[config.mk]
export PLATFORM = ihp-sg13g2
export DESIGN_NAME = pipe_ctrl_rv32_flat
export DESIGN_NICKNAME = d
export VERILOG_FILES = /design/src/rtl/pipe_pkg_rv32.sv /design/src/rtl/pipe_ctrl_rv32_if.sv /design/src/rtl/sb_match_rv32.sv /design/src/rtl/pipe_ctrl_rv32.sv /design/src/flat_wrapper.sv
export SDC_FILE = /design/constraint.sdc
export NUM_CORES = 1
export LEC_CHECK = 0
export ABC_AREA = 0
export BUFFER_PORTS_ARGS = -buffer_cell sg13g2_buf_2
export CAP_MARGIN = 20
export CORE_MARGIN = 24
export CORE_UTILIZATION = 40
export CTS_BUF_LIST = sg13g2_buf_8
export CTS_CLUSTER_SIZE = 7
export DETAILED_ROUTE_END_ITERATION = 8
export GPL_TIMING_DRIVEN = 0
export PLACE_DENSITY = 0.66
export SLEW_MARGIN = 0
export SYNTH_ARGS = -nofsm -noshare
export SYNTH_HDL_FRONTEND = slang
export SYNTH_SLANG_ARGS = --single-unit
[constraint.sdc]
create_clock -name iCLK -period 1.23 [get_ports iCLK]
set_input_delay 0.0615 -clock iCLK [delete_from_list [all_inputs] [get_ports iCLK]]
set_output_delay 0.0615 -clock iCLK [all_outputs]
set_load 0.05 [all_outputs]
[src/rtl/pipe_pkg_rv32.sv]
// pipe_pkg_rv32: shared FSM encoding, scoreboard entry type and default sizes for pipe_ctrl_rv32.
package pipe_pkg_rv32;
  localparam int NSTAGES_DEF = 5;
  localparam int REGW_DEF = 5;
  localparam int REGW_MAX = 8;
  typedef enum logic [1:0] {RUN, HAZ, FLUSH, FRZ} state_t;
  // rd is held at REGW_MAX bits so one entry type serves every legal REGW
  typedef struct packed {
    logic                valid;
    logic [REGW_MAX-1:0] rd;
    logic                load;
  } sb_entry_t;
endpackage

[src/rtl/pipe_ctrl_rv32_if.sv]
// pipe_ctrl_rv32_if: ID issue / stall inputs and pipeline control outputs of pipe_ctrl_rv32.
interface pipe_ctrl_rv32_if #(parameter int NSTAGES = 5, parameter int REGW = 5, parameter int CNTW = 16);
  logic              iIssueValid;
  logic [REGW-1:0]   iIssueRs1;
  logic [REGW-1:0]   iIssueRs2;
  logic              iUseRs1;
  logic              iUseRs2;
  logic [REGW-1:0]   iIssueRd;
  logic              iIssueLoad;
  logic              iBranch;
  logic              iStallI;
  logic              iStallD;
  logic              oHoldIF;
  logic              oHoldID;
  logic              oBubbleEX;
  logic              oFlush;
  logic [NSTAGES-3:0] oValid;
  logic [CNTW-1:0]   oStallCnt;
  modport slave (
    input  iIssueValid, iIssueRs1, iIssueRs2, iUseRs1, iUseRs2, iIssueRd, iIssueLoad,
           iBranch, iStallI, iStallD,
    output oHoldIF, oHoldID, oBubbleEX, oFlush, oValid, oStallCnt
  );
  modport master (
    output iIssueValid, iIssueRs1, iIssueRs2, iUseRs1, iUseRs2, iIssueRd, iIssueLoad,
           iBranch, iStallI, iStallD,
    input  oHoldIF, oHoldID, oBubbleEX, oFlush, oValid, oStallCnt
  );
endinterface

[src/rtl/sb_match_rv32.sv]
// sb_match_rv32: per-entry source-register match vectors against the in-flight scoreboard.
module sb_match_rv32 import pipe_pkg_rv32::*; #(
  parameter int N    = 3,
  parameter int REGW = REGW_DEF
) (
  input  sb_entry_t [N-1:0] i_sb,
  input  logic [REGW-1:0]   i_rs1,
  input  logic [REGW-1:0]   i_rs2,
  input  logic              i_use1,
  input  logic              i_use2,
  output logic [N-1:0]      o_m1,
  output logic [N-1:0]      o_m2
);
  for (genvar k = 0; k < N; k++) begin : g_m
    assign o_m1[k] = i_use1 & i_sb[k].valid & (i_sb[k].rd != '0) & (i_sb[k].rd == REGW_MAX'(i_rs1));
    assign o_m2[k] = i_use2 & i_sb[k].valid & (i_sb[k].rd != '0) & (i_sb[k].rd == REGW_MAX'(i_rs2));
  end
endmodule

[src/rtl/pipe_ctrl_rv32.sv]
// pipe_ctrl_rv32: RV32 pipeline hazard/stall/flush controller with scoreboard and stall counter.
// PIPE_CTRL_FWD_EN: bypass present, only load-use stalls; undefined: stall until producer reaches WB.
module pipe_ctrl_rv32 import pipe_pkg_rv32::*; #(
  parameter int NSTAGES = NSTAGES_DEF,
  parameter int REGW    = REGW_DEF,
  parameter int CNTW    = 16
) (
  input logic iCLK,
  input logic iRST,
  pipe_ctrl_rv32_if.slave bus
);
  localparam int N = NSTAGES - 2;
  sb_entry_t [N-1:0] r_sb;
  sb_entry_t         w_e0;
  state_t            r_state, w_next;
  logic [CNTW-1:0]   r_cnt;
  logic [N-1:0]      w_m1, w_m2;
  logic w_raw, w_br, w_hz, w_adv, w_hold_if, w_hold_id, w_bubble, w_flush, w_unused;
  sb_match_rv32 #(.N(N), .REGW(REGW)) u_match (
    .i_sb(r_sb), .i_rs1(bus.iIssueRs1), .i_rs2(bus.iIssueRs2),
    .i_use1(bus.iUseRs1), .i_use2(bus.iUseRs2), .o_m1(w_m1), .o_m2(w_m2)
  );
`ifdef PIPE_CTRL_FWD_EN
  assign w_raw = (w_m1[0] | w_m2[0]) & r_sb[0].load;
`else
  assign w_raw = |((w_m1 | w_m2) & {1'b0, {(N-1){1'b1}}});
`endif
  always_comb begin
    w_unused = ^{w_m1, w_m2};
    for (int k = 0; k < N; k++) w_unused = w_unused ^ r_sb[k].load;
  end
  // EX holds a bubble while in FLUSH, so a branch there cannot be real
  assign w_br = bus.iBranch & ~bus.iStallD & (r_state != FLUSH);
  assign w_hz = w_raw & ~bus.iStallD & ~w_br;
  always_comb begin
    w_hold_if = 1'b0;
    w_hold_id = 1'b0;
    w_bubble  = 1'b0;
    w_flush   = 1'b0;
    w_adv     = 1'b1;
    w_next    = RUN;
    if (!iRST) begin
      w_bubble = 1'b1;
      w_flush  = 1'b1;
    end else if (bus.iStallD) begin
      w_hold_if = 1'b1;
      w_hold_id = 1'b1;
      w_adv     = 1'b0;
      w_next    = FRZ;
    end else if (w_br) begin
      w_bubble = 1'b1;
      w_flush  = 1'b1;
      w_next   = FLUSH;
    end else if (w_hz) begin
      w_hold_if = 1'b1;
      w_hold_id = 1'b1;
      w_bubble  = 1'b1;
      w_next    = HAZ;
    end else if (bus.iStallI) begin
      w_hold_if = 1'b1;
      w_bubble  = 1'b1;
    end
  end
  assign w_e0 = '{valid: bus.iIssueValid & ~w_bubble & ~w_flush,
                  rd: REGW_MAX'(bus.iIssueRd), load: bus.iIssueLoad};
  always_ff @(posedge iCLK or negedge iRST) begin
    if (!iRST) begin
      r_state <= RUN;
      r_sb    <= '0;
      r_cnt   <= '0;
    end else begin
      r_state <= w_next;
      if (w_adv) r_sb <= {r_sb[N-2:0], w_e0};
      if (w_hz && r_cnt != '1) r_cnt <= r_cnt + 1'b1;
    end
  end
  always_comb begin
    bus.oValid = '0;
    for (int k = 0; k < N; k++) bus.oValid[k] = r_sb[k].valid;
  end
  assign bus.oHoldIF   = w_hold_if;
  assign bus.oHoldID   = w_hold_id;
  assign bus.oBubbleEX = w_bubble;
  assign bus.oFlush    = w_flush;
  assign bus.oStallCnt = r_cnt;
endmodule

[src/flat_wrapper.sv]
// flat-port wrapper written by rule: the top's interface ports become plain ports
module pipe_ctrl_rv32_flat import pipe_pkg_rv32::*;
#(
  parameter int NSTAGES = NSTAGES_DEF,
  parameter int REGW    = REGW_DEF,
  parameter int CNTW    = 16
)
  (iCLK, iRST, bus_iIssueValid, bus_iIssueRs1, bus_iIssueRs2, bus_iUseRs1, bus_iUseRs2, bus_iIssueRd, bus_iIssueLoad, bus_iBranch, bus_iStallI, bus_iStallD, bus_oHoldIF, bus_oHoldID, bus_oBubbleEX, bus_oFlush, bus_oValid, bus_oStallCnt);
  pipe_ctrl_rv32_if #(.NSTAGES(NSTAGES), .REGW(REGW), .CNTW(CNTW)) bus_i ();
  input logic iCLK;
  input logic iRST;
  input wire logic [$bits(bus_i.iIssueValid)-1:0] bus_iIssueValid;
  input wire logic [$bits(bus_i.iIssueRs1)-1:0] bus_iIssueRs1;
  input wire logic [$bits(bus_i.iIssueRs2)-1:0] bus_iIssueRs2;
  input wire logic [$bits(bus_i.iUseRs1)-1:0] bus_iUseRs1;
  input wire logic [$bits(bus_i.iUseRs2)-1:0] bus_iUseRs2;
  input wire logic [$bits(bus_i.iIssueRd)-1:0] bus_iIssueRd;
  input wire logic [$bits(bus_i.iIssueLoad)-1:0] bus_iIssueLoad;
  input wire logic [$bits(bus_i.iBranch)-1:0] bus_iBranch;
  input wire logic [$bits(bus_i.iStallI)-1:0] bus_iStallI;
  input wire logic [$bits(bus_i.iStallD)-1:0] bus_iStallD;
  output wire logic [$bits(bus_i.oHoldIF)-1:0] bus_oHoldIF;
  output wire logic [$bits(bus_i.oHoldID)-1:0] bus_oHoldID;
  output wire logic [$bits(bus_i.oBubbleEX)-1:0] bus_oBubbleEX;
  output wire logic [$bits(bus_i.oFlush)-1:0] bus_oFlush;
  output wire logic [$bits(bus_i.oValid)-1:0] bus_oValid;
  output wire logic [$bits(bus_i.oStallCnt)-1:0] bus_oStallCnt;
  assign bus_i.iIssueValid = bus_iIssueValid;
  assign bus_i.iIssueRs1 = bus_iIssueRs1;
  assign bus_i.iIssueRs2 = bus_iIssueRs2;
  assign bus_i.iUseRs1 = bus_iUseRs1;
  assign bus_i.iUseRs2 = bus_iUseRs2;
  assign bus_i.iIssueRd = bus_iIssueRd;
  assign bus_i.iIssueLoad = bus_iIssueLoad;
  assign bus_i.iBranch = bus_iBranch;
  assign bus_i.iStallI = bus_iStallI;
  assign bus_i.iStallD = bus_iStallD;
  assign bus_oHoldIF = bus_i.oHoldIF;
  assign bus_oHoldID = bus_i.oHoldID;
  assign bus_oBubbleEX = bus_i.oBubbleEX;
  assign bus_oFlush = bus_i.oFlush;
  assign bus_oValid = bus_i.oValid;
  assign bus_oStallCnt = bus_i.oStallCnt;
  pipe_ctrl_rv32 #(.NSTAGES(NSTAGES), .REGW(REGW), .CNTW(CNTW)) u_core (.iCLK(iCLK), .iRST(iRST), .bus(bus_i));
endmodule
# [After elaboration in Yosys (flattened, before gate mapping)]
# Cells that the tools add are included.
[word_totals] ff_bits=31 inputBits=24 out_inout_bits=23 wordCells=62
[classes] n_addsub=1 eq_ne=6 n_mux=21 n_bitwise=23 n_reduce_logical=4
[ops] cell="$eq 5x5->1" count=4
[ops] cell="$and 1x1->1" count=18
[ops] cell="$mux 1" count=18
[ops] cell="$add 16x1->16 const B" count=1
[ops] cell="$ne 16x16->1 const B" count=1
[ops] cell="$reduce_bool 8->1" count=2
[ops] cell="$mux 2" count=3
[ops] cell="$not 1->1" count=4
[ops] cell="$ne 2x2->1 const B" count=1
[ops] cell="$or 2x2->2" count=1
[ops] cell="$reduce_or 2->1" count=1
[ops] cell="$logic_and 1x1->1" count=1

# [Longest topological paths before layout]
# Gate-level depths: netlist of run 1.
[depth] ltp_word=14 mapped_depth=8 mapped_depth_nobuf=6

# [Cells and area by module]
# From an unflattened synthesis of run 1, not the netlist that was laid out.
[unflattened] hier_cells=197 area_unflattened_um2=3799.3
[by_module_without_submodules] mod="pipe_ctrl_rv32" instances=1 cells_each=137 area_each_um2=3064.5 seq_area_each_um2=1910.6
[by_module_without_submodules] mod="sb_match_rv32" instances=1 cells_each=60 area_each_um2=734.8 seq_area_each_um2=0.0

# [Worst setup path before layout of run 1]
# Ideal clock, no wire load.
[synth_path] path_type="register to register" from="register u_core.r_cnt[1] (netlist: u_core.bus.oStallCnt[1])" to="register u_core.r_cnt[10] (netlist: u_core.bus.oStallCnt[10])" setup_time_ps=133 t_arrival_ps=1334 required_time_ps=1097 setup_slack_ps=-237 path_stages_with_launch=9 n_path_buf=2 period_less_slack_ps=1467 path_cell_list="dfrbpq_1 and4_2 nand4_1 nor3_1 or4_1 buf_4 buf_8 a21oi_1 xor2_1"
[synth_between] elab_chain_cells=2 elab_cells_between_ends=3 classes_between="add/sub: 1; eq/ne: 1; reduce/logical: 1"
[synth_rtl] item="start: declaration" line_no="pipe_ctrl_rv32.sv:16" rtl="logic [CNTW-1:0] r_cnt;"
[synth_rtl] item="start signal: assignment" line_no="pipe_ctrl_rv32.sv:74" rtl="if (w_hz && r_cnt != '1) r_cnt <= r_cnt + 1'b1;"
[synth_rtl] item="parallel branches: the longest is 2 deep, another holds $add 16x1->16"
# Parallel ways; which one is timed is not known.
# A chain may end at the register's enable or synchronous reset.

# [Final worst setup path of run 1]
[layout_path] from="register u_core.r_sb[1] in the netlist's numbering" to="output port bus_oHoldIF"
[layout_between] elab_chain_cells=11 elab_cells_between_ends=15 classes_between="eq/ne: 2; mux: 4; bitwise: 7; reduce/logical: 2"
[layout_rtl] item="start: declaration" line_no="pipe_ctrl_rv32.sv:13" rtl="sb_entry_t [N-1:0] r_sb;"
[layout_rtl] item="start signal: assignment" line_no="pipe_ctrl_rv32.sv:73" rtl="if (w_adv) r_sb <= {r_sb[N-2:0], w_e0};"
[layout_rtl] item="$reduce_bool 8->1" line_no="sb_match_rv32.sv:15, sb_match_rv32.sv:16"
[layout_rtl] item="$and 1x1->1 (on tied branches) (2 in series)" line_no="sb_match_rv32.sv:15, sb_match_rv32.sv:16"
[layout_rtl] item="$or 2x2->2 (*)" line_no="pipe_ctrl_rv32.sv:26" rtl="assign w_raw = |((w_m1 | w_m2) & {1'b0, {(N-1){1'b1}}});"
[layout_rtl] item="$reduce_or 2->1 (*)" line_no="pipe_ctrl_rv32.sv:26"
[layout_rtl] item="$and 1x1->1 (*) (2 in series)" line_no="pipe_ctrl_rv32.sv:34" rtl="assign w_hz = w_raw & ~bus.iStallD & ~w_br;"
[layout_rtl] item="$mux 1 (*)" line_no="pipe_ctrl_rv32.sv:54" rtl="end else if (w_hz) begin"
[layout_rtl] item="$mux 1 (*)" line_no="pipe_ctrl_rv32.sv:50" rtl="end else if (w_br) begin"
[layout_rtl] item="$mux 1 (*)" line_no="pipe_ctrl_rv32.sv:45" rtl="end else if (bus.iStallD) begin"
[layout_rtl] item="$mux 1 (*)" line_no="pipe_ctrl_rv32.sv:42" rtl="if (!iRST) begin"
[layout_rtl] item="end: declaration" line_no="flat_wrapper.sv:22" rtl="output wire logic [$bits(bus_i.oHoldIF)-1:0] bus_oHoldIF;"
# Every way passes the cells marked *; elsewhere a longest branch is shown, timed or not.

==> reports/metrics.cfg, run 1 <==
[synth]
syn-cell-area_sq_um=3104
ys_warn_count=1
synth_mux_area_share_pct=7.715
synth_top_area_cell=dfrbpq_1
yosysSeqAreaShare_pct=48.92
synth_comb_area_leader=XOR/XNOR gates
yosysTopAreaCellShare_pct=48.92
synthSimpleGateAreaFrac_pct=15.78
synthCells=162
synthXorXnorAreaFrac_pct=15.90
synth_nets=186
ys_types=27
synth_seq_cells=31
yosys-top-cells-area=dfrbpq_1 (49%), xor2_1 (14%), mux2_1 (6.4%), a21oi_1 (3.8%), o21ai_1 (2.3%)
synth_compound_area_share_pct=7.595
syn_avg_cell_area_sq_um=19.16

[cts]
cts_tree=built
cts_root_buf=buf_8
clock-sinks=31
postCtsHoldBufs=0
insertion_delay_ps=170
clockBufferDepth=2
cts-buffers-inserted=9
clk_pin_slew_worst_paths_ps=20
htreeDepth=3

[detailed_routing]
wl_metal4_um=191
metal2Wirelength_mm=3.703
drt_iter0_markers=82
routed_via_density=5.489
drc_errors=0
wl_per_cell_um=25.46
first_pass_iters=4
routed_wl_mm=6.773
vias=1460
ant_nets=0
dr_wl_metal3_mm=2.877

[floorplan]
start_util_pct=42.50
ioPinCount=47
fp.dieH_um=136.1
taps=0
rows=22
dieArea_sq_um=18520
die_x_um=136.1
core_sq_um=7305

[final_layout]
layout_commonest_cell=buf_2
nets=285
drive_gt1_share_pct=39.85
area_delta_synth_final_pct=42.90
final_area_sq_um=4436
diodes=0
final_cell_mix=buf_2 (45), buf_1 (40), xor2_1 (29), dfrbpq_1 (17), dfrbpq_2 (14)

[status]
violations=negative setup slack
status=complete, but fails checks

[placed_design]
placed_area_sq_um=3631
io_buffer_count=45
gp_congestion=0.5044
dp_slack_ps=-361.8
dp_hpwl_mm=4.840

[critical_path]
crit_path_start_kind=register
r2r_end=u_core.bus.oStallCnt[9]
reg2reg_slack_ps=-180
r2r_cells=10
cp-end-kind=primary output
r2r-start=u_core.r_sb[1]
critPathMaxFanout=5
cp_data_required_time_ps=1170
worstPathArrival_ps=1360
path_class=reg2out

[sta]
setup_slack_ps=-191.0
tightestPinTransition_ps=225.8
hold_viol_final=0
drv_fanout=0
slew_headroom_pct=90.99
clock.fmax_mhz=703.7
fin_crit_sh_pct=115.5
drv_slew=0
clock_skew_ps=3.395
rsz0062_at_grt=yes
fin_crit_ps=1421
finalSetupViolCount=18

[global_route]
grt_overflow_total=0
grt_max_degree=9
grt_pass1_wl_mm=10.34
antenna_found_initial=0
grt_pass1_vias=1545
grtUsageTotal_pct=5.218

[flow_run]
maxCapViolCount=0

[power_and_ir_drop]
total_power_mw=2.647
irDropWorstVdd_uv=8036
power.density_nw_per_um2=596.6
p_leak_nw=212.6

[worst_hold_path]
min-delay-start=bus_iIssueRd[2]
hold_path.class=in2reg
holdPathStages=2
min_to=u_core.r_sb[3]

==> kinds of logic (layout without fill, tap and decap cells) <==
group,after synthesis,count (layout)
simple gates,47,47
xor+xnor,34,34
flops,31,31
compound gates,25,25
mux,13,13
buf+inv,12,116
==> critical path, stage by stage, from the launching register on <==
cell and delay (ps):
dfrbpq_2 200, xor2_1 110, nor4_2 160, a22oi_1 120
buf_2 110, nor3_2 120, nor3_2 80, o21ai_1 130
buf_4 160
==> routing by layer <==
| metal | vias up | part of all wire [%] | GRT usage [%] |
|---|---|---|---|
| Metal1 | 796 | - | - |
| Metal3 | 26 | 42 | 7.984 |
| Metal4 | 0 | 2.8 | 0 |
| Metal2 | 638 | 55 | 13.53 |
| Metal5 | - | 0 | 0 |
==> synth_stat cells <==
| cell type | instances |
|---|---|
| nand2_1 | 9 |
| and4_2 | 1 |
| and2_1 | 7 |
| a21o_1 | 1 |
| dfrbpq_1 | 31 |
| nor3_1 | 4 |
| buf_1 | 4 |
| a21oi_1 | 13 |
| nand2b_1 | 1 |
| nor2_1 | 3 |
| nor4_2 | 2 |
| xnor2_1 | 5 |
| mux2_2 | 2 |
| buf_8 | 2 |
| and3_1 | 3 |
| o21ai_1 | 8 |
| inv_1 | 4 |
| nor4_1 | 2 |
| nand4_1 | 5 |
| mux2_1 | 11 |
| buf_4 | 2 |
| and4_1 | 1 |
| or4_1 | 3 |
| xor2_1 | 29 |
| or4_2 | 1 |
| nand3_1 | 5 |
| a22oi_1 | 3 |
==> sequential cells by signal (all words and copies together) (netlist names) <==
register,count
u_core.r_state,2
u_core.bus.oValid,3
u_core.bus.oStallCnt,16
u_core.r_sb,10
==> report_power, final <==
part | switching, mW | internal, mW | total (mW)
sequential | 0.0392 | 1.44 | 1.48
clock | 0.297 | 0.552 | 0.849
combinational | 0.175 | 0.146 | 0.321
total | 0.511 | 2.14 | 2.65
==> how the worst max path moves through the flow <==
stage,from,endpoint,slack [ps],depth (start not counted)
6_report,u_core.r_sb[1],bus_oHoldIF,-190,8
5_1_grt,u_core.r_sb[1],bus_oHoldIF,-270,8
4_1_cts,u_core.r_sb[2],bus_oHoldIF,-180,8
3_5_place_dp,u_core.r_sb[1],u_core.bus.oStallCnt[10],-360,9
3_3_place_gp,u_core.r_sb[1],u_core.bus.oStallCnt[9],-190,8
2_1_floorplan,u_core.bus.oStallCnt[2],u_core.bus.oStallCnt[10],-90,8
==> through the flow <==
step	hold slack (ps)	std cells	setup TNS [ps]	util, %
2_1_floorplan	148.0	162	-894.0	-
3_3_place_gp	249.2	207	-3722	48.81
3_5_place_dp	250.8	216	-4443	49.70
4_1_cts	75.00	257	-2255	59.34
5_1_grt	79.70	266	-3781	60.73
6_report	83.56	266	-2305	60.73
==> timing repair <==
item                                    CTS  global route
pin swaps                                31            16
endpoints found under the setup margin   18            26
setup buffers                            25            13
gates resized for setup                  45             5
==> layout make-up <==
| cell class | count | area, sq um |
|---|---|---|
| Buffer | 8 | 166.9 |
| Clock buffer | 9 | 212.3 |
| Multi-Input combinational cell | 119 | 1580 |
| Fill cell | 384 | 2869 |
| Timing Repair Buffer | 88 | 872.7 |
| Inverter | 4 | 21.77 |
| Clock inverter | 7 | 38.10 |
| Sequential cell | 31 | 1544 |
No activity file was read; power rests on OpenSTA's default activity.
==> run 2: changes to the inputs <==
--- a/config.mk
+++ b/config.mk
@@ -8,14 +8,15 @@
 export ABC_AREA = 0
 export BUFFER_PORTS_ARGS = -buffer_cell sg13g2_buf_2
 export CAP_MARGIN = 20
-export CORE_MARGIN = 24
+export CORE_MARGIN = 30
 export CORE_UTILIZATION = 40
 export CTS_BUF_LIST = sg13g2_buf_8
 export CTS_CLUSTER_SIZE = 7
 export DETAILED_ROUTE_END_ITERATION = 8
+export GPL_ROUTABILITY_DRIVEN = 0
 export GPL_TIMING_DRIVEN = 0
-export PLACE_DENSITY = 0.66
 export SLEW_MARGIN = 0
 export SYNTH_ARGS = -nofsm -noshare
 export SYNTH_HDL_FRONTEND = slang
+export SYNTH_HIERARCHICAL = 1
 export SYNTH_SLANG_ARGS = --single-unit
==> run 2 against run 1 <==
Against the previous run: the flow still finishes with violations (negative setup slack); routed wire length shrank 0.93%; final cell count shrank 2.6%; utilization shrank 2.9 points; clock power grew 1%; register-to-register slack lost 220 ps; hold slack lost 2.4 ps; critical path type is now reg2reg.
==> reports/metrics.cfg, run 2 <==
[sta]
whs_ps=81.18  ; -2.379 ps
slew_headroom_pct=90.44  ; -0.55 points
setup_slack_ps=-400.9  ; -209.9 ps
finalSetupViolCount=20  ; +2
drv_fanout=0  ; unchanged
rsz0062_at_grt=yes
clock_skew_ps=3.383  ; -0.01255 ps
fin_crit_sh_pct=132.6  ; +17 points
fin_crit_ps=1631  ; +209.9 ps
clock.fmax_mhz=613.2  ; -13%
hold_viol_final=0  ; unchanged
drv_slew=0  ; unchanged
tightestPinTransition_ps=239.7  ; +13.90 ps

[cts]
clock-sinks=31  ; unchanged
postCtsHoldBufs=0  ; unchanged
clk_pin_slew_worst_paths_ps=30  ; about the same
clockBufferDepth=2  ; unchanged
cts_tree=built
insertion_delay_ps=170  ; about the same
htreeDepth=3  ; unchanged
cts-buffers-inserted=9  ; unchanged
cts_root_buf=buf_8

[floorplan]
fp.dieH_um=146.9  ; +7.9%
ioPinCount=47  ; unchanged
dieArea_sq_um=21570  ; +16%
die_x_um=146.9  ; +7.9%
start_util_pct=42.02  ; -0.48 points
taps=0  ; unchanged
rows=22  ; unchanged
core_sq_um=7185  ; -1.6%

[global_route]
grt_overflow_total=0  ; unchanged
grt_max_degree=9  ; unchanged
grt_pass1_wl_mm=10.10  ; -2.3%
grt_pass1_vias=1537  ; -0.52%
antenna_found_initial=0  ; unchanged
grtUsageTotal_pct=4.298  ; -0.92 points

[critical_path]
cp_data_required_time_ps=1280  ; +110 ps
crit_path_start_kind=register
critPathMaxFanout=5  ; unchanged
cp-end-kind=register
worstPathArrival_ps=1680  ; +320 ps
path_class=reg2reg

[final_layout]
area_delta_synth_final_pct=37.56
final_area_sq_um=4153  ; -6.4%
largest_reg_flops=16  ; unchanged
layout_commonest_cell=buf_2
drive_gt1_share_pct=35.14  ; -4.7 points
nets=278  ; -2.5%
diodes=0  ; unchanged
final_cell_mix=buf_2 (44), buf_1 (31), xnor2_1 (27), dfrbpq_1 (19)

[detailed_routing]
routed_via_density=5.521  ; +0.59%
drc_errors=0  ; unchanged
ant_nets=0  ; unchanged
drt_iter0_markers=57  ; -30%
first_pass_iters=4  ; unchanged
wl_per_cell_um=25.91  ; +1.7%
vias=1430  ; -2.1%
routed_wl_mm=6.710  ; -0.93%

[placed_design]
placed_area_sq_um=3551  ; -2.2%
dp_slack_ps=-445.2  ; -83.44 ps
io_buffer_count=45  ; unchanged
dp_hpwl_mm=5.006  ; +3.4%

[synth]
syn_avg_cell_area_sq_um=18.75  ; -2.1%
ys_warn_count=5  ; +4
syn-cell-area_sq_um=3019  ; -2.7%
synthCells=161  ; -0.62%

[power_and_ir_drop]
p_leak_nw=216.7  ; +1.9%
power.density_nw_per_um2=607.9  ; +1.9%
total_power_mw=2.525  ; -4.6%
irDropWorstVdd_uv=9216  ; +15%

[flow_run]
maxCapViolCount=0  ; unchanged

[status]
violations=negative setup slack
status=complete, but fails checks

[worst_hold_path]
hold_path.class=in2reg

[run 2: area by class of cell]
class                      instances  area, sq um
buffer                             6        45.36
clock inverter                     7        38.10
multi-input combinational        114         1506
clock buffer                       9        212.3
tie                                7        50.80
inverter                           9        52.62
sequential                        31         1540
fill                             384         3032
timing repair buffer              76        707.6
[run 2: per-layer routing]
metal   part of all wire [%]  wire [um]  global-route usage (%)  up-vias
Metal3                    47       3183                   7.318       18
Metal1                     -          -                       -      767
Metal4                  0.63         42                       0        0
Metal5                     0          0                       0        -
Metal2                    52       3484                   10.18      645
[run 2: repair_timing]
item / CTS / global route
setup buffers: 28 / 6
endpoints found under the setup margin: 20 / 21
endpoints found under the hold margin: 0 / 0
pin swaps: 16 / 19
resized for setup: 17 / 11
[run 2: power by group]
| group | total, mW | switching (mW) | internal, mW |
|---|---|---|---|
| Sequential | 1.43 | 0.0324 | 1.40 |
| Clock | 0.858 | 0.305 | 0.553 |
| Combinational | 0.233 | 0.116 | 0.117 |
[run 2: final timing paths]
check                                        start                       end  slack [ps]  cells after the start
max                           u_core/bus.oValid[1]  u_core/bus.oStallCnt[10]        -400                     12
min                                bus_iIssueValid      u_core/bus.oValid[0]          80                      3
max reg2reg                   u_core/bus.oValid[1]  u_core/bus.oStallCnt[10]        -400                     12
min reg2reg                u_core/bus.oStallCnt[2]   u_core/bus.oStallCnt[2]         280                      1
max in group asynchronous                     iRST  u_core/bus.oStallCnt[13]         660                      3
min in group asynchronous                     iRST   u_core/bus.oStallCnt[9]         280                      2
[run 2: per-stage QoR]
stage	std cells	util, %	setup TNS (ps)
2_1_floorplan	167	-	-1616
3_3_place_gp	212	48.91	-4604
3_5_place_dp	217	49.42	-5306
4_1_cts	258	56.52	-5580
5_1_grt	259	57.80	-7422
6_report	259	57.80	-5869
[run 2: critical path: stages (launching register included)]
cell	delay (ps)
dfrbpq_2	200
inv_2	30
or4_1	220
nor4_2	170
nor2_2	70
a221oi_1	160
buf_2	130
buf_1	70
buf_2	80
nand3_1	80
buf_4	110
nor3_2	80
xor2_1	110
==> run 3: changes to the inputs <==
--- a/config.mk
+++ b/config.mk
@@ -8,6 +8,8 @@
 export ABC_AREA = 0
 export BUFFER_PORTS_ARGS = -buffer_cell sg13g2_buf_2
 export CAP_MARGIN = 20
+export CELL_PAD_IN_SITES_DETAIL_PLACEMENT = 1
+export CELL_PAD_IN_SITES_GLOBAL_PLACEMENT = 1
 export CORE_MARGIN = 30
 export CORE_UTILIZATION = 40
 export CTS_BUF_LIST = sg13g2_buf_8
@@ -15,6 +17,7 @@
 export DETAILED_ROUTE_END_ITERATION = 8
 export GPL_ROUTABILITY_DRIVEN = 0
 export GPL_TIMING_DRIVEN = 0
+export PLACE_DENSITY_LB_ADDON = 0.1
 export SLEW_MARGIN = 0
 export SYNTH_ARGS = -nofsm -noshare
 export SYNTH_HDL_FRONTEND = slang
==> run 3 against run 2 <==
Against the previous run: the run still ends with negative setup slack unresolved; non-clock buffer count increased by 5; sequential share of layout area increased by 0.11 points; clock power decreased by 1%; setup slack about the same; critical path type unchanged; utilization decreased by 0.18 points; global-route usage increased by 0.34 points; clock skew about the same.
==> reports/metrics.cfg, run 3 (synthesized netlist as in run 2, its figures left out) <==
[status]
status=complete, but fails checks
violations=negative setup slack

[critical_path]
r2r_end=u_core/bus.oStallCnt[0]
worstPathArrival_ps=1680  ; about the same
r2r_cells=12  ; unchanged
reg2reg_slack_ps=-400  ; about the same
path_class=reg2reg
max_stage_delay_ps=210  ; about the same
critPathLaunch=u_core/r_sb[14]
cp-end-kind=register
cp_data_required_time_ps=1270  ; about the same
r2r-start=u_core/r_sb[14]
critPathMaxFanout=5  ; unchanged
path_cells=xnor2_1 -> nand4_1 -> nor4_2 -> nor2_2 -> a221oi_1 -> buf_2 -> buf_1 -> o21ai_1 -> buf_1 -> buf_2 -> buf_2 -> xnor2_1
crit_slowest_cell=dfrbpq_2
crit_path_start_kind=register
cpMostUsedCell=buf_2
cp-endpoint=u_core/bus.oStallCnt[0]

[final_layout]
largest_reg_flops=16  ; unchanged
nets=283  ; +1.8%
area_delta_synth_final_pct=37.14
final_cell_mix=buf_2 (49), buf_1 (34), xnor2_1 (27), dfrbpq_1 (19)
instances_no_fill=263  ; +1.5%
fill_cells=473  ; +23%
diodes=0  ; unchanged
layout_commonest_cell=buf_2
final_area_sq_um=4140  ; -0.31%
drive_gt1_share_pct=34.60  ; -0.53 points
utilization_pct=57.63  ; -0.18 points

[sta]
slew_headroom_pct=91.11  ; +0.67 points
fin_crit_sh_pct=132.6  ; about the same
drv_slew=0  ; unchanged
hold_viol_final=0  ; unchanged
finalSetupViolCount=20  ; unchanged
clock_skew_ps=3.628  ; +0.2454 ps
fin_crit_ps=1631  ; -0.3270 ps
tightestPinTransition_ps=223.0  ; -16.67 ps
drv_fanout=0  ; unchanged
clock.fmax_mhz=613.3  ; about the same
setup_slack_ps=-400.6  ; +0.3270 ps
rsz0062_at_grt=yes
whs_ps=76.28  ; -4.903 ps

[flow_run]
maxCapViolCount=0  ; unchanged

[power_and_ir_drop]
p_leak_nw=190.1  ; -12%
power.density_nw_per_um2=607.6  ; about the same
irDropWorstVdd_uv=5552  ; -40%
total_power_mw=2.516  ; -0.35%

[detailed_routing]
routed_wl_mm=7.508  ; +12%
routed_via_density=5.692  ; +3.1%
dr_wl_metal3_mm=2.881  ; -9.5%
metal2Wirelength_mm=4.426  ; +27%
wl_per_cell_um=28.55  ; +10%
drt_iter0_markers=79  ; +39%
first_pass_iters=4  ; unchanged
ant_nets=0  ; unchanged
vias=1497  ; +4.7%
drc_errors=0  ; unchanged
wl_metal4_um=189  ; +350%

[global_route]
grtUsageTotal_pct=4.637  ; +0.34 points
grt_overflow_total=0  ; unchanged
grt_max_degree=9  ; unchanged
grt_pass1_vias=1610  ; +4.7%
antenna_found_initial=0  ; unchanged
grt_pass1_wl_mm=11.10  ; +9.9%

[placed_design]
dp_hpwl_mm=5.578  ; +11%
placed_area_sq_um=3558  ; +0.20%
io_buffer_count=45  ; unchanged
placed_cells=218  ; +0.46%

[floorplan]
dieArea_sq_um=21570  ; unchanged
ioPinCount=47  ; unchanged
core_sq_um=7185  ; unchanged
rows=22  ; unchanged
taps=0  ; unchanged
start_util_pct=42.02  ; unchanged
fp.dieH_um=146.9  ; unchanged
die_x_um=146.9  ; unchanged

[cts]
clockBufferDepth=2  ; unchanged
cts_root_buf=buf_8
clk_pin_slew_worst_paths_ps=20  ; about the same
clock-sinks=31  ; unchanged
postCtsHoldBufs=0  ; unchanged
cts-buffers-inserted=9  ; unchanged
insertion_delay_ps=170  ; about the same
htreeDepth=3  ; unchanged
cts_tree=built

[worst_hold_path]
hold_path.class=in2reg
holdPathStages=3  ; unchanged

run 3: report_power, final:
part           switching, mW  total (mW)  internal (mW)
sequential            0.0314        1.43           1.40
combinational          0.120       0.234          0.114
clock                  0.298       0.848          0.550
run 3: how the worst min path moves through the flow:
stage | start | to | slack, ps
finish | bus_iIssueValid | u_core/bus.oValid[0] | 80
global route | bus_iIssueValid | u_core/bus.oValid[0] | 80
CTS | bus_iIssueValid | u_core/bus.oValid[0] | 70
detailed placement | bus_iIssueValid | u_core/bus.oValid[0] | 240
global placement | bus_iIssueValid | u_core/bus.oValid[0] | 230
floorplan | iRST | u_core/r_state[1] | 150
run 3: cell type report:
type                            count  area, sq um  share of cell area [%]
Sequential cell                    31         1540                   37.20
Buffer                              6        45.36                   1.096
Timing Repair Buffer               81        713.1                   17.22
Tie cell                            7        50.80                   1.227
Inverter                            9        50.80                   1.227
Clock inverter                      6        32.66                  0.7888
Clock buffer                        9        212.3                   5.127
Multi-Input combinational cell    114         1495                   36.11
run 3: metal layers:
layer   part of all wire [%]  vias up  GRT usage [%]
Metal1                     -      781              -
Metal2                    59      691          13.02
Metal3                    38       23          6.231
Metal4                   2.5        2         0.1045
Metal5                  0.13        -              0
run 3: repair_timing:
| item | CTS | global route |
|---|---|---|
| setup buffers | 24 | 6 |
| setup endpoints to repair | 20 | 21 |
| hold endpoints to repair | 0 | 0 |
| pin swaps | 14 | 13 |
| resized for setup | 25 | 3 |
run 3: critical path: cells and delay by family, from the launching register on:
family	cells	cell delay, ps
flops	1	210
compound gates	2	250
simple gates	3	400
buf+inv	5	480
xor+xnor	2	180
run 3: metrics by stage:
stage | setup WS [ps] | TNS [ps]
final | -400.6 | -6599
after global routing | -518.7 | -8979
after CTS | -412.1 | -6444
after detailed placement | -537.4 | -7663
after global placement | -451.9 | -5066
after floorplan | -249.0 | -1616
